Note: the PDK is modified. The flow below ran on IHP SG13G2 with a modified .lib file, in which the cells' delays, pin capacitances and power were randomly rescaled. The results are therefore not those of the original IHP SG13G2. The other PDK files (.lef, .gds, wire RC) are unchanged.

File: src/rtl/uart_mem_responder.sv
// UART memory-protocol target: turns rx command frames into one 32-bit memory
// access and streams back the read word or a 0xC8 write acknowledge.
module uart_mem_responder #(
  parameter logic [31:0] TimeoutCycles = 32'd65536
) (
  input  logic        clk_i,
  input  logic        reset_i,
  input  logic [7:0]  rx_tdata_i,
  input  logic        rx_tvalid_i,
  output logic        rx_tready_o,
  output logic [7:0]  tx_tdata_o,
  output logic        tx_tvalid_o,
  input  logic        tx_tready_i,
  output logic        mem_valid_o,
  output logic [3:0]  mem_wstrb_o,
  output logic [31:0] mem_addr_o,
  output logic [31:0] mem_wdata_o,
  input  logic [31:0] mem_rdata_i,
  input  logic        mem_ready_i,
  output logic        err_o
);

  localparam logic [2:0] IDLE      = 3'd0;
  localparam logic [2:0] RECV_ADDR = 3'd1;
  localparam logic [2:0] RECV_DATA = 3'd2;
  localparam logic [2:0] MEM_REQ   = 3'd3;
  localparam logic [2:0] SEND_DATA = 3'd4;
  localparam logic [2:0] SEND_ACK  = 3'd5;

  logic [2:0]  state_q, state_d;
  logic [1:0]  cnt_q, cnt_d;
  logic [31:0] tmo_q, tmo_d;
  logic [3:0]  wstrb_q, wstrb_d;
  logic [31:0] addr_q, addr_d;
  logic [31:0] wdata_q, wdata_d;
  logic [31:0] rdata_q, rdata_d;
  logic        mem_valid_q, mem_valid_d;
  logic        tx_valid_q, tx_valid_d;
  logic [7:0]  tx_data_q, tx_data_d;
  logic        err_q, err_d;

  logic        rx_ready;
  logic        rx_hs;
  logic        tx_hs;
  logic [1:0]  cnt_next;

  assign rx_ready = !reset_i &&
                    (state_q == IDLE || state_q == RECV_ADDR || state_q == RECV_DATA);
  assign rx_hs    = rx_tvalid_i && rx_ready;
  assign tx_hs    = tx_valid_q && tx_tready_i;
  assign cnt_next = cnt_q + 2'd1;

  always_comb begin
    state_d     = state_q;
    cnt_d       = cnt_q;
    tmo_d       = '0;
    wstrb_d     = wstrb_q;
    addr_d      = addr_q;
    wdata_d     = wdata_q;
    rdata_d     = rdata_q;
    mem_valid_d = mem_valid_q;
    tx_valid_d  = tx_valid_q;
    tx_data_d   = tx_data_q;
    err_d       = 1'b0;

    case (state_q)
      IDLE: begin
        cnt_d = '0;
        if (rx_hs) begin
          if (rx_tdata_i == 8'h77) begin
            wstrb_d = 4'h0;
            state_d = RECV_ADDR;
          end else if (rx_tdata_i[7:4] == 4'h2 && rx_tdata_i[3:0] != 4'h0) begin
            wstrb_d = rx_tdata_i[3:0];
            state_d = RECV_ADDR;
          end else begin
            err_d = 1'b1;
          end
        end
      end

      RECV_ADDR, RECV_DATA: begin
        if (rx_hs) begin
          if (state_q == RECV_ADDR) addr_d[{cnt_q, 3'b000} +: 8] = rx_tdata_i;
          else                      wdata_d[{cnt_q, 3'b000} +: 8] = rx_tdata_i;
          cnt_d = cnt_next;
          if (cnt_q == 2'd3) begin
            if (state_q == RECV_ADDR && wstrb_q != 4'h0) begin
              state_d = RECV_DATA;
            end else begin
              state_d     = MEM_REQ;
              mem_valid_d = 1'b1;
            end
          end
        end else if (TimeoutCycles != 32'd0 && tmo_q + 32'd1 == TimeoutCycles) begin
          // Stalled sender: drop the partial frame and resync on the next command byte.
          state_d = IDLE;
          cnt_d   = '0;
          err_d   = 1'b1;
        end else begin
          tmo_d = tmo_q + 32'd1;
        end
      end

      MEM_REQ: begin
        cnt_d = '0;
        if (mem_ready_i) begin
          mem_valid_d = 1'b0;
          tx_valid_d  = 1'b1;
          if (wstrb_q == 4'h0) begin
            rdata_d   = mem_rdata_i;
            tx_data_d = mem_rdata_i[7:0];
            state_d   = SEND_DATA;
          end else begin
            tx_data_d = 8'hC8;
            state_d   = SEND_ACK;
          end
        end
      end

      SEND_DATA: begin
        if (tx_hs) begin
          cnt_d = cnt_next;
          if (cnt_q == 2'd3) begin
            tx_valid_d = 1'b0;
            state_d    = IDLE;
          end else begin
            tx_data_d = rdata_q[{cnt_next, 3'b000} +: 8];
          end
        end
      end

      SEND_ACK: begin
        cnt_d = '0;
        if (tx_hs) begin
          tx_valid_d = 1'b0;
          state_d    = IDLE;
        end
      end

      default: begin
        state_d = IDLE;
        cnt_d   = '0;
      end
    endcase
  end

  always_ff @(posedge clk_i or posedge reset_i) begin
    if (reset_i) begin
      state_q     <= IDLE;
      cnt_q       <= '0;
      tmo_q       <= '0;
      wstrb_q     <= '0;
      addr_q      <= '0;
      wdata_q     <= '0;
      rdata_q     <= '0;
      mem_valid_q <= 1'b0;
      tx_valid_q  <= 1'b0;
      tx_data_q   <= '0;
      err_q       <= 1'b0;
    end else begin
      state_q     <= state_d;
      cnt_q       <= cnt_d;
      tmo_q       <= tmo_d;
      wstrb_q     <= wstrb_d;
      addr_q      <= addr_d;
      wdata_q     <= wdata_d;
      rdata_q     <= rdata_d;
      mem_valid_q <= mem_valid_d;
      tx_valid_q  <= tx_valid_d;
      tx_data_q   <= tx_data_d;
      err_q       <= err_d;
    end
  end

  assign rx_tready_o = rx_ready;
  assign tx_tdata_o  = tx_data_q;
  assign tx_tvalid_o = tx_valid_q;
  assign mem_valid_o = mem_valid_q;
  assign mem_wstrb_o = wstrb_q;
  assign mem_addr_o  = addr_q;
  assign mem_wdata_o = wdata_q;
  assign err_o       = err_q;

endmodule

File: config.mk
export PLATFORM = ihp-sg13g2
export DESIGN_NAME = uart_mem_responder
export DESIGN_NICKNAME = d
export VERILOG_FILES = /design/src/rtl/uart_mem_responder.sv
export SDC_FILE = /design/constraint.sdc
export NUM_CORES = 1
export LEC_CHECK = 0
export BUFFER_PORTS_ARGS = -buffer_cell sg13g2_buf_2
export CAP_MARGIN = 10
export CORE_UTILIZATION = 35
export CTS_BUF_LIST = sg13g2_buf_16
export CTS_CLUSTER_SIZE = 7
export DETAILED_ROUTE_END_ITERATION = 8
export LIB_FILES = /design/modified/sg13g2_stdcell_typ_1p20V_25C.lib
export RECOVER_POWER = 25
export SETUP_SLACK_MARGIN = 0.15
export SYNTH_ARGS = -nofsm -noshare
export SYNTH_HDL_FRONTEND = slang
export SYNTH_SLANG_ARGS = --single-unit
File: constraint.sdc
create_clock -name clk_i -period 5.5 [get_ports clk_i]
set_input_delay 0.275 -clock clk_i [delete_from_list [all_inputs] [get_ports clk_i]]
set_output_delay 0.275 -clock clk_i [all_outputs]
set_load 0.02 [all_outputs]
File: ihp-sg13g2_excerpts/config.mk
# Some lines of ihp-sg13g2/config.mk
# The design's config.mk overrides what is set with ?=.
export DONT_USE_CELLS += \
sg13g2_lgcp_1 \
sg13g2_sighold \
sg13g2_slgcp_1 \
sg13g2_dfrbp_2
export CORE_MARGIN ?= 17.5
export PLACE_DENSITY ?= 0.65
export MIN_ROUTING_LAYER    ?= Metal2
export MAX_ROUTING_LAYER    ?= Metal5
File: ihp-sg13g2_excerpts/tech.lef
# Some lines of ihp-sg13g2/lef/sg13g2_tech.lef
LAYER Metal1
  TYPE ROUTING ;
  DIRECTION HORIZONTAL ;
  PITCH 0.42 ;
  WIDTH 0.16 ;
END Metal1
LAYER Metal2
  TYPE ROUTING ;
  DIRECTION VERTICAL ;
  PITCH 0.48 ;
  WIDTH 0.20 ;
END Metal2
LAYER Metal3
  TYPE ROUTING ;
  DIRECTION HORIZONTAL ;
  PITCH 0.42 ;
  WIDTH 0.20 ;
END Metal3
LAYER Metal4
  TYPE ROUTING ;
  DIRECTION VERTICAL ;
  PITCH 0.48 ;
  WIDTH 0.20 ;
END Metal4
LAYER Metal5
  TYPE ROUTING ;
  DIRECTION HORIZONTAL ;
  PITCH 0.42 ;
  WIDTH 0.20 ;
END Metal5
# Some lines of ihp-sg13g2/lef/sg13g2_stdcell.lef
SITE CoreSite
  CLASS CORE ;
  SIZE 0.48 BY 3.78 ;
END CoreSite
File: ihp-sg13g2_excerpts/setRC.tcl
# Some lines of ihp-sg13g2/setRC.tcl
# kohm/um and pF/um, for estimates until the routed wires are extracted.
set_layer_rc -layer Metal2 -resistance 2.53519E-03 -capacitance 1.69121E-04
set_layer_rc -layer Metal3 -resistance 1.54329E-03 -capacitance 1.82832E-04
set_layer_rc -layer Metal4 -resistance 6.31424E-04 -capacitance 1.66454E-04
set_layer_rc -layer Metal5 -resistance 6.84051E-04 -capacitance 8.57431E-05
set_wire_rc -signal -resistance 2.07259E-03 -capacitance 1.73072E-04
set_wire_rc -clock -resistance 2.48603E-03 -capacitance 1.44812E-04
File: ihp-sg13g2_excerpts/modified/cells.lib
/* Modified .lib (not the original IHP SG13G2 values) */
/* An excerpt, not the whole library; the values are the modified ones that the flow read. It holds,
   for a selection of cell families, the type with the most total area after synthesis (run 1). It
   also covers part of the worst setup path after synthesis (run 1). Delay tables are given for some
   arcs of that path, cut to the rows and columns near its slews and loads. Where several tables fit
   an arc's edges, the slowest sets its delay; tables that set no delay on this path are left out.
   Further tables are examples, with their first few index points only. Everything else is left out.
   */
/* /design/modified/sg13g2_stdcell_typ_1p20V_25C.lib (modified) */
library (sg13g2_stdcell_typ_1p20V_25C) {
  delay_model : table_lookup;
  capacitive_load_unit (1,pf);
  leakage_power_unit : "1pW";
  time_unit : "1ns";
  voltage_unit : "1V";
  nom_voltage : 1.2;
  power_lut_template (POWER_7x7ds1) {
    variable_1 : input_transition_time;
    variable_2 : total_output_net_capacitance;
  }
  lu_table_template (TIMING_DELAY_7x7ds1) {
    variable_1 : input_net_transition;
    variable_2 : total_output_net_capacitance;
  }
  power_lut_template (passive_POWER_7x1ds1) {
    variable_1 : input_transition_time;
  }
  cell (sg13g2_a21o_1) {
    area : 12.7008;
    pin (X) {
      direction : "output";
      function : "((A1*A2)+B1)";
      max_capacitance : 0.3;
      timing () {
        related_pin : "A2";
        timing_sense : positive_unate;
        timing_type : combinational;
        when : "!B1";
        cell_fall (TIMING_DELAY_7x7ds1) {
          index_1 ("0.0186, 0.0966");
          index_2 ("0.001, 0.0234");
          values ( \
            "0.100553, 0.165033", \
            "0.131804, 0.196942" \
          );
        }
      }
    }
    pin (A1) {
      direction : "input";
      capacitance : 0.00190231;
      rise_capacitance : 0.00189699;
      fall_capacitance : 0.00190763;
    }
    pin (A2) {
      direction : "input";
      capacitance : 0.00196514;
      rise_capacitance : 0.00199597;
      fall_capacitance : 0.0019343;
    }
    pin (B1) {
      direction : "input";
      capacitance : 0.00184214;
      rise_capacitance : 0.00188717;
      fall_capacitance : 0.00179712;
    }
  }
  cell (sg13g2_a21oi_1) {
    area : 9.072;
    cell_leakage_power : 85.8578;
    pin (Y) {
      direction : "output";
      function : "!((A1*A2)+B1)";
      max_capacitance : 0.3;
    }
    pin (A1) {
      direction : "input";
      capacitance : 0.00210974;
      rise_capacitance : 0.00209014;
      fall_capacitance : 0.00212934;
    }
    pin (A2) {
      direction : "input";
      capacitance : 0.00213464;
      rise_capacitance : 0.00216707;
      fall_capacitance : 0.00210221;
    }
    pin (B1) {
      direction : "input";
      capacitance : 0.0020148;
      rise_capacitance : 0.00206416;
      fall_capacitance : 0.00196545;
    }
  }
  cell (sg13g2_and2_1) {
    area : 9.072;
    cell_leakage_power : 99.0792;
    pin (X) {
      direction : "output";
      function : "(A*B)";
      max_capacitance : 0.3;
    }
    pin (A) {
      direction : "input";
      capacitance : 0.00188149;
      rise_capacitance : 0.00188283;
      fall_capacitance : 0.00188015;
    }
    pin (B) {
      direction : "input";
      capacitance : 0.00187673;
      rise_capacitance : 0.00191623;
      fall_capacitance : 0.00183723;
    }
  }
  cell (sg13g2_and4_1) {
    area : 14.5152;
    pin (X) {
      direction : "output";
      function : "(A*B*C*D)";
      max_capacitance : 0.3;
      timing () {
        related_pin : "D";
        timing_sense : positive_unate;
        timing_type : combinational;
        cell_rise (TIMING_DELAY_7x7ds1) {
          index_1 ("0.0186, 0.0966");
          index_2 ("0.001, 0.0234");
          values ( \
            "0.120115, 0.191363", \
            "0.144152, 0.215729" \
          );
        }
      }
    }
    pin (A) {
      direction : "input";
      capacitance : 0.00175363;
      rise_capacitance : 0.00174374;
      fall_capacitance : 0.00176352;
    }
    pin (B) {
      direction : "input";
      capacitance : 0.00184688;
      rise_capacitance : 0.00187239;
      fall_capacitance : 0.00182137;
    }
    pin (C) {
      direction : "input";
      capacitance : 0.00184348;
      rise_capacitance : 0.00187588;
      fall_capacitance : 0.00181108;
    }
    pin (D) {
      direction : "input";
      capacitance : 0.00184937;
      rise_capacitance : 0.00188875;
      fall_capacitance : 0.00180998;
    }
  }
  cell (sg13g2_buf_1) {
    area : 7.2576;
    cell_leakage_power : 118.039;
    pin (X) {
      direction : "output";
      function : "A";
      max_capacitance : 0.3;
      internal_power () {
        related_pin : "A";
        rise_power (POWER_7x7ds1) {
          index_1 ("0.0186, 0.0966");
          index_2 ("0.001, 0.0234, 0.039");
          values ( \
            "0.0106288, 0.0113914, 0.0113718", \
            "0.0101241, 0.0107491, 0.010892" \
          );
        }
      }
    }
    pin (A) {
      direction : "input";
      capacitance : 0.00151647;
      rise_capacitance : 0.00153613;
      fall_capacitance : 0.00149681;
    }
  }
  cell (sg13g2_buf_2) {
    area : 9.072;
    pin (X) {
      direction : "output";
      function : "A";
      max_capacitance : 0.6;
      timing () {
        related_pin : "A";
        timing_sense : positive_unate;
        timing_type : combinational;
        cell_rise (TIMING_DELAY_7x7ds1) {
          index_1 ("0.0186, 0.0966");
          index_2 ("0.001, 0.0468");
          values ( \
            "0.045976, 0.103486", \
            "0.0766769, 0.135073" \
          );
        }
      }
    }
    pin (A) {
      direction : "input";
      capacitance : 0.0017549;
      rise_capacitance : 0.00178421;
      fall_capacitance : 0.0017256;
    }
  }
  cell (sg13g2_buf_8) {
    area : 23.5872;
    pin (X) {
      direction : "output";
      function : "A";
      max_capacitance : 2.4;
      timing () {
        related_pin : "A";
        timing_sense : positive_unate;
        timing_type : combinational;
        cell_rise (TIMING_DELAY_7x7ds1) {
          index_1 ("0.0186, 0.0966");
          index_2 ("0.001, 0.1872, 0.312");
          values ( \
            "0.0458137, 0.105543, 0.141514", \
            "0.0768164, 0.13751, 0.173359" \
          );
        }
      }
    }
    pin (A) {
      direction : "input";
      capacitance : 0.00573907;
      rise_capacitance : 0.00583493;
      fall_capacitance : 0.00564322;
    }
  }
  cell (sg13g2_dfrbpq_1) {
    area : 48.9888;
    cell_leakage_power : 566.673;
    pin (Q) {
      direction : "output";
      function : "IQ";
      max_capacitance : 0.3;
      timing () {
        related_pin : "CLK";
        timing_sense : non_unate;
        timing_type : rising_edge;
        cell_rise (TIMING_DELAY_7x7ds1) {
          index_1 ("0.0186, 0.0966, 0.174");
          index_2 ("0.001, 0.0234, 0.039");
          values ( \
            "0.164128, 0.232634, 0.278116", \
            "0.203577, 0.272687, 0.318291", \
            "0.23053, 0.299513, 0.345105" \
          );
        }
      }
    }
    pin (CLK) {
      direction : "input";
      capacitance : 0.0026312;
      rise_capacitance : 0.00282088;
      fall_capacitance : 0.00240989;
      internal_power () {
        rise_power (passive_POWER_7x1ds1) {
          index_1 ("0.0186, 0.0966, 0.174");
          values ( \
            "0.0121515, 0.0117266, 0.0117556" \
          );
        }
      }
    }
    pin (D) {
      direction : "input";
      capacitance : 0.00134864;
      rise_capacitance : 0.00133905;
      fall_capacitance : 0.00135823;
    }
    pin (RESET_B) {
      direction : "input";
      capacitance : 0.00483233;
      rise_capacitance : 0.00484176;
      fall_capacitance : 0.00482446;
    }
    ff (IQ,IQN) {
      clear : "RESET_B'";
      clocked_on : "CLK";
      next_state : "D";
    }
  }
  cell (sg13g2_inv_1) {
    area : 5.4432;
    cell_leakage_power : 42.2121;
    pin (Y) {
      direction : "output";
      function : "!(A)";
      max_capacitance : 0.3;
      timing () {
        related_pin : "A";
        timing_sense : negative_unate;
        timing_type : combinational;
        cell_rise (TIMING_DELAY_7x7ds1) {
          index_1 ("0.0186, 0.0966, 0.174");
          index_2 ("0.001, 0.0234");
          values ( \
            "0.0193308, 0.0798031", \
            "0.0374434, 0.119736", \
            "0.0464917, 0.151368" \
          );
        }
      }
    }
    pin (A) {
      direction : "input";
      capacitance : 0.00200722;
      rise_capacitance : 0.00204344;
      fall_capacitance : 0.001971;
    }
  }
  cell (sg13g2_mux2_1) {
    area : 18.144;
    cell_leakage_power : 238.949;
    pin (X) {
      direction : "output";
      function : "(!S*A0)+(S*A1)";
      max_capacitance : 0.3;
      timing () {
        related_pin : "A0";
        timing_sense : positive_unate;
        timing_type : combinational;
        cell_rise (TIMING_DELAY_7x7ds1) {
          index_1 ("0.0186, 0.0966, 0.174");
          index_2 ("0.001, 0.0234");
          values ( \
            "0.0443246, 0.0839456", \
            "0.0642493, 0.104057", \
            "0.0778078, 0.118117" \
          );
        }
      }
      internal_power () {
        related_pin : "S";
        rise_power (POWER_7x7ds1) {
          index_1 ("0.0186, 0.0966");
          index_2 ("0.001, 0.0234");
          values ( \
            "0.0122536, 0.0127674", \
            "0.0121303, 0.0126181" \
          );
        }
      }
    }
    pin (A0) {
      direction : "input";
      capacitance : 0.00208541;
      rise_capacitance : 0.00211726;
      fall_capacitance : 0.00205356;
    }
    pin (A1) {
      direction : "input";
      capacitance : 0.00216346;
      rise_capacitance : 0.00219518;
      fall_capacitance : 0.00213174;
    }
    pin (S) {
      direction : "input";
      capacitance : 0.00378773;
      rise_capacitance : 0.00382244;
      fall_capacitance : 0.00375302;
    }
  }
  cell (sg13g2_nand2_1) {
    area : 7.2576;
    cell_leakage_power : 64.184;
    pin (Y) {
      direction : "output";
      function : "!(A*B)";
      max_capacitance : 0.3;
    }
    pin (A) {
      direction : "input";
      capacitance : 0.00279935;
      rise_capacitance : 0.00283981;
      fall_capacitance : 0.00275889;
    }
    pin (B) {
      direction : "input";
      capacitance : 0.00288878;
      rise_capacitance : 0.00300315;
      fall_capacitance : 0.00277439;
    }
  }
  cell (sg13g2_nand4_1) {
    area : 10.8864;
    pin (Y) {
      direction : "output";
      function : "!(A*B*C*D)";
      max_capacitance : 0.3;
      timing () {
        related_pin : "D";
        timing_sense : negative_unate;
        timing_type : combinational;
        cell_fall (TIMING_DELAY_7x7ds1) {
          index_1 ("0.0186, 0.0966");
          index_2 ("0.001, 0.0234");
          values ( \
            "0.0738311, 0.232192", \
            "0.0968267, 0.258087" \
          );
        }
      }
    }
    pin (A) {
      direction : "input";
      capacitance : 0.0027849;
      rise_capacitance : 0.0028154;
      fall_capacitance : 0.00275439;
    }
    pin (B) {
      direction : "input";
      capacitance : 0.00292003;
      rise_capacitance : 0.00301377;
      fall_capacitance : 0.00282628;
    }
    pin (C) {
      direction : "input";
      capacitance : 0.0029382;
      rise_capacitance : 0.00304427;
      fall_capacitance : 0.00283213;
    }
    pin (D) {
      direction : "input";
      capacitance : 0.00290936;
      rise_capacitance : 0.00302763;
      fall_capacitance : 0.0027911;
    }
  }
  cell (sg13g2_nor2_1) {
    area : 7.2576;
    cell_leakage_power : 67.168;
    pin (Y) {
      direction : "output";
      function : "!(A+B)";
      max_capacitance : 0.3;
      timing () {
        related_pin : "A";
        timing_sense : negative_unate;
        timing_type : combinational;
        cell_rise (TIMING_DELAY_7x7ds1) {
          index_1 ("0.0186, 0.0966");
          index_2 ("0.001, 0.0234, 0.039");
          values ( \
            "0.0415284, 0.171188, 0.260069", \
            "0.0649545, 0.202, 0.29118" \
          );
        }
      }
    }
    pin (A) {
      direction : "input";
      capacitance : 0.00206766;
      rise_capacitance : 0.00204828;
      fall_capacitance : 0.00208704;
    }
    pin (B) {
      direction : "input";
      capacitance : 0.00198496;
      rise_capacitance : 0.00203508;
      fall_capacitance : 0.00193483;
    }
  }
  cell (sg13g2_o21ai_1) {
    area : 9.072;
    cell_leakage_power : 77.2504;
    pin (Y) {
      direction : "output";
      function : "!((A1+A2)*B1)";
      max_capacitance : 0.3;
      timing () {
        related_pin : "A2";
        timing_sense : negative_unate;
        timing_type : combinational;
        cell_fall (TIMING_DELAY_7x7ds1) {
          index_1 ("0.0186, 0.0966, 0.174");
          index_2 ("0.001, 0.0234");
          values ( \
            "0.0397156, 0.13501", \
            "0.0631913, 0.170428", \
            "0.076024, 0.199629" \
          );
        }
      }
    }
    pin (A1) {
      direction : "input";
      capacitance : 0.0032704;
      rise_capacitance : 0.00336025;
      fall_capacitance : 0.00318055;
    }
    pin (A2) {
      direction : "input";
      capacitance : 0.00324038;
      rise_capacitance : 0.00342171;
      fall_capacitance : 0.00305905;
    }
    pin (B1) {
      direction : "input";
      capacitance : 0.00311334;
      rise_capacitance : 0.00320063;
      fall_capacitance : 0.00302605;
    }
  }
  cell (sg13g2_or4_1) {
    area : 14.5152;
    cell_leakage_power : 73.2243;
    pin (X) {
      direction : "output";
      function : "(A+B+C+D)";
      max_capacitance : 0.3;
      timing () {
        related_pin : "A";
        timing_sense : positive_unate;
        timing_type : combinational;
        cell_rise (TIMING_DELAY_7x7ds1) {
          index_1 ("0.0186, 0.0966");
          index_2 ("0.001, 0.0234");
          values ( \
            "0.051338, 0.104265", \
            "0.0840788, 0.13689" \
          );
        }
      }
    }
    pin (A) {
      direction : "input";
      capacitance : 0.00201852;
      rise_capacitance : 0.0020288;
      fall_capacitance : 0.00200825;
    }
    pin (B) {
      direction : "input";
      capacitance : 0.00194778;
      rise_capacitance : 0.00197516;
      fall_capacitance : 0.00192041;
    }
    pin (C) {
      direction : "input";
      capacitance : 0.00192222;
      rise_capacitance : 0.00196199;
      fall_capacitance : 0.00188247;
    }
    pin (D) {
      direction : "input";
      capacitance : 0.00185819;
      rise_capacitance : 0.00193952;
      fall_capacitance : 0.00177685;
    }
  }
  cell (sg13g2_xor2_1) {
    area : 14.5152;
    cell_leakage_power : 177.424;
    pin (X) {
      direction : "output";
      function : "(A^B)";
      max_capacitance : 0.3;
      timing () {
        related_pin : "A";
        timing_sense : non_unate;
        timing_type : combinational;
        cell_rise (TIMING_DELAY_7x7ds1) {
          index_1 ("0.0186, 0.0966");
          index_2 ("0.001, 0.0234");
          values ( \
            "0.0510918, 0.16588", \
            "0.0759855, 0.194677" \
          );
        }
      }
    }
    pin (A) {
      direction : "input";
      capacitance : 0.00499838;
      rise_capacitance : 0.00505788;
      fall_capacitance : 0.00493889;
    }
    pin (B) {
      direction : "input";
      capacitance : 0.00446798;
      rise_capacitance : 0.00453859;
      fall_capacitance : 0.00439737;
    }
  }
}
(results with the modified .lib)
Use of the excerpt's cells after synthesis (run 1)
{"cell": "dfrbpq_1", "n": 148, "total_area_um2": 7250.3}
{"cell": "mux2_1", "n": 94, "total_area_um2": 1705.5}
{"cell": "buf_1", "n": 54, "total_area_um2": 391.9}
{"cell": "nor2_1", "n": 49, "total_area_um2": 355.6}
{"cell": "o21ai_1", "n": 37, "total_area_um2": 335.7}
{"cell": "nand2_1", "n": 41, "total_area_um2": 297.6}
{"cell": "xor2_1", "n": 16, "total_area_um2": 232.2}
{"cell": "buf_8", "n": 7, "total_area_um2": 165.1}
{"cell": "nand4_1", "n": 12, "total_area_um2": 130.6}
{"cell": "a21oi_1", "n": 12, "total_area_um2": 108.9}
{"cell": "and2_1", "n": 10, "total_area_um2": 90.7}
{"cell": "or4_1", "n": 6, "total_area_um2": 87.1}
{"cell": "inv_1", "n": 13, "total_area_um2": 70.8}
{"cell": "and4_1", "n": 3, "total_area_um2": 43.5}
{"cell": "a21o_1", "n": 2, "total_area_um2": 25.4}
{"cell": "buf_2", "n": 2, "total_area_um2": 18.1}
{"cell": "types not in the excerpt (14)", "n": 95, "total_area_um2": 1246.1}
{"cell": "total", "n": 601, "total_area_um2": 12555.3}

Cell delays on the worst setup path before layout (run 1)
No wires, ideal clock.
{"block": "synth_launch", "path_type": "reg2reg", "launch_clk_at_ns": 0.0000}
{"cell": "dfrbpq_1", "pins": "CLK to Q", "edges": "rise to rise", "in_slew_ns": 0.0000, "output_load_pF": 0.0058, "cell_delay_ns": 0.1695}
{"cell": "buf_8", "pins": "A to X", "edges": "rise to rise", "in_slew_ns": 0.0375, "output_load_pF": 0.0144, "cell_delay_ns": 0.0576}
{"cell": "and4_1", "pins": "A to X", "edges": "rise to rise", "in_slew_ns": 0.0178, "output_load_pF": 0.0058, "cell_delay_ns": 0.1130}
{"cell": "buf_8", "pins": "A to X", "edges": "rise to rise", "in_slew_ns": 0.0429, "output_load_pF": 0.0260, "cell_delay_ns": 0.0635}
{"cell": "and4_1", "pins": "D to X", "edges": "rise to rise", "in_slew_ns": 0.0225, "output_load_pF": 0.0018, "cell_delay_ns": 0.1238}
{"cell": "buf_2", "pins": "A to X", "edges": "rise to rise", "in_slew_ns": 0.0297, "output_load_pF": 0.0124, "cell_delay_ns": 0.0647}
{"cell": "nand4_1", "pins": "D to Y", "edges": "rise to fall", "in_slew_ns": 0.0308, "output_load_pF": 0.0135, "cell_delay_ns": 0.1661}
{"cell": "o21ai_1", "pins": "A1 to Y", "edges": "fall to rise", "in_slew_ns": 0.1648, "output_load_pF": 0.0049, "cell_delay_ns": 0.1426}
{"cell": "and3_1", "pins": "B to X", "edges": "rise to rise", "in_slew_ns": 0.0988, "output_load_pF": 0.0018, "cell_delay_ns": 0.1145}
{"cell": "buf_2", "pins": "A to X", "edges": "rise to rise", "in_slew_ns": 0.0248, "output_load_pF": 0.0119, "cell_delay_ns": 0.0621}
{"cell": "o21ai_1", "pins": "A2 to Y", "edges": "rise to fall", "in_slew_ns": 0.0298, "output_load_pF": 0.0019, "cell_delay_ns": 0.0471}
{"cell": "a21o_1", "pins": "A2 to X", "edges": "fall to fall", "in_slew_ns": 0.0359, "output_load_pF": 0.0014, "cell_delay_ns": 0.1085}
{"block": "synth_capture", "arrival_ns": 1.2331, "required_ns": 5.3750, "path_slack_ns": 4.1420}

(results with the modified .lib)
==> impl_metrics.toml, run 1 <==
[die]
die_h_um = 224
initial_utilization = 0.358
num_io_pins = 125
floorplan.die_area_um2 = 50400
floorplan.die.width_um = 224
well_tap_count = 0
core_area_um2 = 35000
rows = 49

[synthesis]
synth_top_area_cell = "sg13g2_dfrbpq_1"
synth_cells = 601
yosys-top-cells-count = "sg13g2_dfrbpq_1 (148), sg13g2_mux2_1 (94), sg13g2_buf_1 (54)"
dominantRegCellSynth = "sg13g2_dfrbpq_1"
yosys.cell_types.count = 30
synthesis.nets = 646
most_instantiated_library_cell_after_synthesis = "sg13g2_dfrbpq_1"
synth.area.mux_share = 0.160
synth_comb_area_leader = "multiplexers"
ys_seq_area_frac = 0.577
area_fraction_in_compound_gates_after_synthesis = 0.0472
synthesized_area_divided_by_synthesized_cell_count_um2 = 20.9
mappedNetlistArea_um2 = 12600
yosys.area_share.xor_xnor = 0.0347
yosys.area.top_type_share = 0.577
netlist_top_cells_area = "sg13g2_dfrbpq_1 (58%), sg13g2_mux2_1 (14%), sg13g2_buf_1 (3.1%)"
synth_simple_gate_area_share = 0.128
synth_register_bits = 148
synth.yosys.warnings = 1

[route]
postRouteAntennaNets = 0
routed-via-count = 4817
drt-pass1-iter-count = 5
metal4RoutedLength_um = 238
viasPerCell = 6.18
wire_length_per_cell_after_detailed_routing_um = 30.4
wl_metal3_mm = 10.1
metal2Wirelength_mm = 13.3
drt_iter0_drc = 178
finalWirelength_mm = 23.7
top_sig_layer = "Metal4"
post-route-drc-count = 0

[power]
internal_power_mw = 4.99
ir_worst_vdd_v = 0.00619
switching_share = 0.140
fin_total_pwr_mw = 5.81
pwr_cell_area_nw_per_um2 = 369
switchingPower_mw = 0.816
power.clock.fraction = 0.477
power.leakage_nw = 1320
comb_power_share = 0.149
power.share.sequential = 0.373

[final_layout]
antennaDiodeCount = 0
syn_to_final_growth_pct = 25.3
layout-drive-gt1-share = 0.184
layout.nets = 814
fin_util = 0.449
final_std_cells_w_o_fill = 779

[timing]
fin_worst_skew_ns = 0.00823
rsz0062_at_grt = "no"
setup_tns_ns = 0
timing.slew.headroom = 0.750
hold_viol = 0
clock.fmax_mhz = 642
setup_violations = 0
worst_slack_ns = 3.94
drv_fanout = 1
timing.final.crit_share = 0.283
worst-slew-pin-transition_ns = 0.626
finalWorstPathRequiredPeriod_ns = 1.56
maxSlewViolCount = 0

[clock_network]
cts.hold.buffers_added = 0
buffer_type_at_the_clock_tree_root = "sg13g2_buf_16"
cts_resized = 0
clk_latency_ns = 0.20
path_clk_slew_ns = 0.02
tritoncts = "built"
tritoncts_buffer_count = 49
cts.repair_timing.setup_buffer_count = 0
clock_path_buffers = 3
clock-sinks = 148
total_number_of_h_tree_levels = 5

[place]
dp.cells = 718
hpwlAfterDp_mm = 18.1
routabilityCongestion = 0.520
count_of_input_and_output_buffers = 124
dp_slack_ns = 3.96

[global_route]
number_of_antenna_violations_at_the_first_check_in_global_routing = 0
grt_overflow = 0
grt_pass1_wl_mm = 36.7
gr-usage-all-layers = 0.0629
number_of_global_route_vias_before_repair = 5270
grt_max_degree = 17

[setup_path]
criticalPathCategory = "reg -> reg"
required_ns = 5.57
critical-path-top-cell-by-count = "sg13g2_nand4_1"
crit_path_start = "tmo_q[8]"
endpoint_kind = "register"
worstSetupStartpointType = "register"
crit_family = "simple AND/OR/NAND/NOR gates"
critical_path_peak_fanout = 6
critical_path.cell_chain = "nand4_1, nor4_2, nand4_1, o21ai_1, nand3_1, a221oi_1, a21o_1"
critical-path-max-stage-delay_ns = 0.27
timing.rr.start = "tmo_q[8]"
critical-path-slowest-cell = "sg13g2_nand4_1"
cp.arrival_ns = 1.63
worstPathBufferInverterCount = 0

[worst_hold_path]
hold_class = "in -> reg"
worst_hold_startpoint = "mem_rdata_i[15]"

[outcome]
run_status = "finished, violations left"
violations_in_the_final_reports = "fanout limit"

[flow_run]
maxCapViolations = 0
## per-stage QoR
| step | hold slack (ns) | cell area (um^2) |
|---|---|---|
| 4_1_cts | 0.188 | 15800 |
| 3_3_place_gp | 0.263 | 13500 |
| 3_5_place_dp | 0.264 | 13500 |
| 2_1_floorplan | 0.257 | 12600 |
| 6_report | 0.210 | 15700 |
| 5_1_grt | 0.181 | 15700 |
## cells in the final DEF, fill, tap and decap left out, drive strengths merged, types with 13 or more instances in the layout
master  synthesis  routed
nand2          41      41
mux2           94      94
buf            64     230
nand3          17      17
nor3           13      13
dfrbpq        148     148
nor2           49      49
o21ai          37      37
xnor2          14      14
inv            13      25
xor2           16      16
## sequential cells by signal, indices dropped and copies added, names as in the netlist
register	cells
mem_addr_o	32
mem_wdata_o	32
rdata_q	32
tmo_q	32
tx_tdata_o	8
mem_wstrb_o	4
state_q	3
cnt_q	2
err_o	1
mem_valid_o	1
tx_tvalid_o	1
## power by group through the flow
| stage | clock (mW) | sequential (mW) | combinational (mW) |
|---|---|---|---|
| floorplan | 0 | 2.24 | 0.492 |
| global placement | 0 | 2.18 | 0.887 |
| detailed placement | 0 | 2.18 | 0.893 |
| CTS | 2.79 | 2.17 | 0.894 |
| global route | 2.84 | 2.20 | 0.929 |
| finish | 2.77 | 2.17 | 0.868 |
## final timing paths
| kind | to | slack, ns | depth (start not counted) |
|---|---|---|---|
| max | cnt_q[1] | 3.94 | 7 |
| min | rdata_q[15] | 0.21 | 2 |
| max reg2reg | cnt_q[1] | 3.94 | 7 |
| min reg2reg | mem_wdata_o[15] | 0.27 | 1 |
| max in group asynchronous | tmo_q[19] | 4.28 | 7 |
| min in group asynchronous | err_o | 0.38 | 2 |
## cell families (layout without fill, tap and decap cells)
| family | Yosys count | in the layout |
|---|---|---|
| compound gates | 62 | 62 |
| xor+xnor | 30 | 30 |
| buf+inv | 77 | 255 |
| flops | 148 | 148 |
| mux | 102 | 102 |
| simple gates | 182 | 182 |
## cell type report
cell class | instances | area (um^2)
fill | 1980 | 19300
multi-input combinational | 376 | 4640
sequential | 148 | 7250
clock buffer | 49 | 2220
timing repair buffer | 181 | 1480
inverter | 13 | 70.8
clock inverter | 12 | 65.3
## metal layers
metal   up-vias  track usage
Metal5        -            0
Metal4        0            0
Metal3       52       0.0975
Metal2     2223        0.161
Metal1     2542            -
No activity file was read; power rests on OpenSTA's default activity.
==> run 2, diff against run 1 <==
==> constraint.sdc (replaced) <==
create_clock -name clk_i -period 1.58 [get_ports clk_i]
set_input_delay 0.079 -clock clk_i [delete_from_list [all_inputs] [get_ports clk_i]]
set_output_delay 0.079 -clock clk_i [all_outputs]
set_load 0.02 [all_outputs]
(results with the modified .lib)
==> impl_metrics.toml, run 2 (synthesis results as in run 1) <==
[outcome]
run_status = "finished, violations left"
violations_in_the_final_reports = "fanout limit"

[clock_network]
clock-sinks = 148
tritoncts_buffer_count = 49
clk_latency_ns = 0.20
path_clk_slew_ns = 0.02
clock_path_buffers = 3
buffer_type_at_the_clock_tree_root = "sg13g2_buf_16"
tritoncts = "built"
total_number_of_h_tree_levels = 5

[route]
postRouteAntennaNets = 0
routed-via-count = 4924
finalWirelength_mm = 24.5
drt_iter0_drc = 242
viasPerCell = 6.03
post-route-drc-count = 0
wire_length_per_cell_after_detailed_routing_um = 29.9
drt-pass1-iter-count = 4

[place]
detailed_place.area_um2 = 13600
dp.cells = 728
count_of_input_and_output_buffers = 124
routabilityCongestion = 0.524
hpwlAfterDp_mm = 18.3

[die]
floorplan.die.width_um = 224
die_h_um = 224
rows = 49
num_io_pins = 125
well_tap_count = 0
core_area_um2 = 35000
initial_utilization = 0.358
floorplan.die_area_um2 = 50400

[timing]
hold_viol = 0
timing.final.crit_share = 0.881
worst-slew-pin-transition_ns = 0.269
setup_tns_ns = 0
rsz0062_at_grt = "no"
finalWorstPathRequiredPeriod_ns = 1.39
maxSlewViolCount = 0
drv_fanout = 1
timing.slew.headroom = 0.893
setup_violations = 0
clock.fmax_mhz = 719
worst_hold_slack_ns = 0.0196
fin_worst_skew_ns = 0.00763

[final_layout]
antennaDiodeCount = 0
syn_to_final_growth_pct = 29.5
layout-drive-gt1-share = 0.223
layout.nets = 852
final_std_cells_w_o_fill = 817
fin_area_um2 = 16300
commonest_non_fill_non_tap_cells_in_the_layout = "sg13g2_dfrbpq_1 (145), sg13g2_buf_2 (124), sg13g2_mux2_1 (94), sg13g2_buf_1 (77)"
layout.cells.most_common = "sg13g2_dfrbpq_1"
fin_util = 0.464

[global_route]
grt_pass1_wl_mm = 38.1
gr-usage-all-layers = 0.0654
number_of_antenna_violations_at_the_first_check_in_global_routing = 0
grt_overflow = 0
grt_max_degree = 17
number_of_global_route_vias_before_repair = 5475

[setup_path]
critical_path_peak_fanout = 4
endpoint_kind = "register"
worstSetupStartpointType = "register"
required_ns = 1.64
reg2reg_setup_slack_ns = 0.19
criticalPathCategory = "reg -> reg"
cp.arrival_ns = 1.45

[power]
pwr_cell_area_nw_per_um2 = 1250
ir_worst_vdd_v = 0.0256
power.leakage_nw = 1300

[worst_hold_path]
hold_class = "in -> reg"

[flow_run]
maxCapViolations = 0
[run 2: changes by cell type in the layout (fill, tap and decap cells not counted), sizes merged]
cell	before	now
buf	230	250
dlygate4sd3	0	18
[run 2: critical path, stage by stage (launching register included)]
cell and delay (ns):
sg13g2_dfrbpq_1 0.21, sg13g2_and4_2 0.18, sg13g2_buf_1 0.08, sg13g2_nand4_1 0.16, sg13g2_or4_1 0.17, sg13g2_a22oi_1 0.10
sg13g2_nand3_1 0.10, sg13g2_buf_1 0.08, sg13g2_a21o_1 0.11, sg13g2_a22oi_1 0.07
[run 2: repair_timing]
item | 4_1_cts | 5_1_grt
endpoints found under the hold margin | 18 | 0
hold buffers | 18 | 0
resized for setup | 0 | 8
endpoints found under the setup margin | 0 | 9
setup buffers | 0 | 10
[run 2: layout make-up]
cell class / count / area (um^2)
Inverter: 13 / 70.8
Clock inverter: 12 / 65.3
Multi-Input combinational cell: 376 / 4670
Clock buffer: 49 / 2220
Sequential cell: 148 / 7260
Timing Repair Buffer: 219 / 1980
Fill cell: 1954 / 18800
[run 2: power breakdown]
| group | internal (mW) | total, mW | switching (mW) |
|---|---|---|---|
| Clock | 8.39 | 9.68 | 1.29 |
| Combinational | 1.91 | 3.15 | 1.24 |
| Sequential | 7.20 | 7.55 | 0.355 |
[run 2: worst paths after layout]
path | start | endpoint | depth (start not counted)
worst max-delay path | tmo_q[1] | state_q[1] | 9
worst min-delay path | mem_rdata_i[8] | rdata_q[8] | 2
worst max register to register | tmo_q[1] | state_q[1] | 9
worst min register to register | mem_addr_o[8] | mem_addr_o[8] | 1
max in group asynchronous | reset_i | rdata_q[24] | 5
min in group asynchronous | reset_i | err_o | 2
[run 2: stage by stage]
step / setup slack [ns] / power, mW
2_1_floorplan: 0.222 / 9.48
3_3_place_gp: 0.213 / 10.7
3_5_place_dp: 0.180 / 10.7
4_1_cts: 0.157 / 20.5
5_1_grt: 0.119 / 20.9
6_report: 0.189 / 20.4
[run 2: layer usage]
| metal | wire [um] | vias to the layer above | track usage |
|---|---|---|---|
| Metal3 | 10400 | 56 | 0.102 |
| Metal4 | 276 | 0 | 0.0000867 |
| Metal5 | 0 | - | 0 |
| Metal1 | - | 2619 | - |
| Metal2 | 13800 | 2249 | 0.167 |
==> run 3, diff against run 2 <==
--- a/config.mk
+++ b/config.mk
@@ -7,13 +7,16 @@
 export LEC_CHECK = 0
 export BUFFER_PORTS_ARGS = -buffer_cell sg13g2_buf_2
 export CAP_MARGIN = 10
+export CORE_ASPECT_RATIO = 0.5
 export CORE_UTILIZATION = 35
 export CTS_BUF_LIST = sg13g2_buf_16
 export CTS_CLUSTER_SIZE = 7
 export DETAILED_ROUTE_END_ITERATION = 8
+export HOLD_SLACK_MARGIN = 0.05
 export LIB_FILES = /design/modified/sg13g2_stdcell_typ_1p20V_25C.lib
 export RECOVER_POWER = 25
 export SETUP_SLACK_MARGIN = 0.15
+export SKIP_LAST_GASP = 1
 export SYNTH_ARGS = -nofsm -noshare
 export SYNTH_HDL_FRONTEND = slang
 export SYNTH_SLANG_ARGS = --single-unit
(results with the modified .lib)
==> impl_metrics.toml, run 3 (synthesis results as in run 1) <==
[outcome]
run_status = "finished, violations left"
violations_in_the_final_reports = "fanout limit"

[route]
drt-pass1-iter-count = 4
post-route-drc-count = 0
finalWirelength_mm = 25.4
viasPerCell = 6.27
routed-via-count = 5295
wire_length_per_cell_after_detailed_routing_um = 30.1
postRouteAntennaNets = 0
metal2Wirelength_mm = 15.2
wl_metal3_mm = 9.41
metal4RoutedLength_um = 834
drt_iter0_drc = 247

[setup_path]
required_ns = 1.65
endpoint_kind = "register"
critical_path_peak_fanout = 5
worstSetupStartpointType = "register"
critical-path-max-stage-delay_ns = 0.21
critical-path-slowest-cell = "sg13g2_dfrbpq_1"
crit_family = "simple AND/OR/NAND/NOR gates"
criticalPathCategory = "reg -> reg"
critical_path.cell_chain = "and4_2, buf_2, and2_2, nand4_1, a22oi_1, nand3_1, buf_2, a221oi_1, a21o_1"
cp.arrival_ns = 1.46
worstPathBufferInverterCount = 2
crit_path_start = "tmo_q[1]"
critical-path-top-cell-by-count = "sg13g2_buf_2"
timing.rr.start = "tmo_q[1]"

[timing]
setup_violations = 0
maxSlewViolCount = 0
finalWorstPathRequiredPeriod_ns = 1.39
setup_tns_ns = 0
fin_worst_skew_ns = 0.00644
timing.final.crit_share = 0.880
clock.fmax_mhz = 719
timing.slew.headroom = 0.878
hold_viol = 0
rsz0062_at_grt = "yes"
drv_fanout = 1
worst-slew-pin-transition_ns = 0.305

[die]
initial_utilization = 0.355
floorplan.die.width_um = 303
floorplan.die_area_um2 = 51200
core_area_um2 = 35400
well_tap_count = 0
num_io_pins = 125
rows = 35
die_h_um = 169

[clock_network]
tritoncts_buffer_count = 49
clock-sinks = 148
tritoncts = "built"
total_number_of_h_tree_levels = 5
buffer_type_at_the_clock_tree_root = "sg13g2_buf_16"
clock_path_buffers = 3
clk_latency_ns = 0.20
path_clk_slew_ns = 0.02

[final_layout]
fin_area_um2 = 16600
commonest_non_fill_non_tap_cells_in_the_layout = "sg13g2_dfrbpq_1 (139), sg13g2_buf_1 (121), sg13g2_mux2_1 (94), sg13g2_buf_2 (88), sg13g2_buf_16 (49)"
layout.cells.most_common = "sg13g2_dfrbpq_1"
syn_to_final_growth_pct = 32.1
layout.nets = 880
antennaDiodeCount = 0
n_fill_cell = 1935
final_std_cells_w_o_fill = 845
layout-drive-gt1-share = 0.181

[global_route]
grt_pass1_wl_mm = 38.3
grt_use_metal3 = 0.0877
grt_max_degree = 17
number_of_antenna_violations_at_the_first_check_in_global_routing = 0
number_of_global_route_vias_before_repair = 5453
grt_use_metal2 = 0.178
grt_overflow = 0
metal4_usage = 0.000684
gr_busiest_metal = "Metal2"
gr-usage-all-layers = 0.0637

[worst_hold_path]
hold_class = "in -> reg"
worst_hold_startpoint = "mem_ready_i"

[place]
routabilityCongestion = 0.462
dp.cells = 727
detailed_place.area_um2 = 13600
count_of_input_and_output_buffers = 124
hpwlAfterDp_mm = 18.2

[power]
ir_worst_vdd_v = 0.0162
pwr_cell_area_nw_per_um2 = 1230
power.leakage_nw = 1310

[flow_run]
maxCapViolations = 0
[run 3: final timing paths]
kind	endpoint	slack [ns]	cells after the start
worst min register to register	mem_wdata_o[10]	0.27	1
max in group asynchronous	mem_wdata_o[6]	0.71	5
worst min-delay path	state_q[2]	0.14	3
worst max-delay path	cnt_q[1]	0.19	9
min in group asynchronous	mem_addr_o[16]	0.26	2
worst max register to register	cnt_q[1]	0.19	9
[run 3: final cells by class]
type	instances	area, um^2	area share
clock buffers	49	2220	0.134
clock inverters	12	65.3	0.00394
inverters	13	70.8	0.00427
multi-input cells	376	4660	0.281
flip-flops and latches	148	7270	0.438
repair buffers	247	2300	0.138
[run 3: stage by stage]
step	setup slack (ns)	total power [mW]	util	hold WS, ns
2_1_floorplan	0.222	9.48	-	0.169
3_3_place_gp	0.189	10.6	0.384	0.219
3_5_place_dp	0.133	10.7	0.384	0.220
4_1_cts	0.152	20.5	0.465	0.0508
5_1_grt	0.123	20.8	0.469	0.117
6_report	0.190	20.3	0.469	0.139
[run 3: routing by layer]
layer	up-vias	share of wire
Metal5	-	0
Metal4	0	0.033
Metal3	125	0.37
Metal2	2492	0.60
Metal1	2678	-
[run 3: worst register-to-register path, stage delays in order, from the launching register on]
cell and delay [ns]:
sg13g2_dfrbpq_1 0.21, sg13g2_and4_2 0.18, sg13g2_buf_2 0.08, sg13g2_and2_2 0.11, sg13g2_nand4_1 0.14, sg13g2_a22oi_1 0.14
sg13g2_nand3_1 0.09, sg13g2_buf_2 0.08, sg13g2_a221oi_1 0.13, sg13g2_a21o_1 0.10
[run 3: timing repair]
item	CTS	global route
hold buffers	36	2
pin swaps	0	10
endpoints found under the setup margin	2	12
setup buffers	1	18
resized for setup	0	16
hold endpoints to repair	42	6
[run 3: power breakdown]
group          switching (mW)  internal (mW)
Clock                    1.28           8.39
Combinational            1.27           1.84
Sequential              0.340           7.20
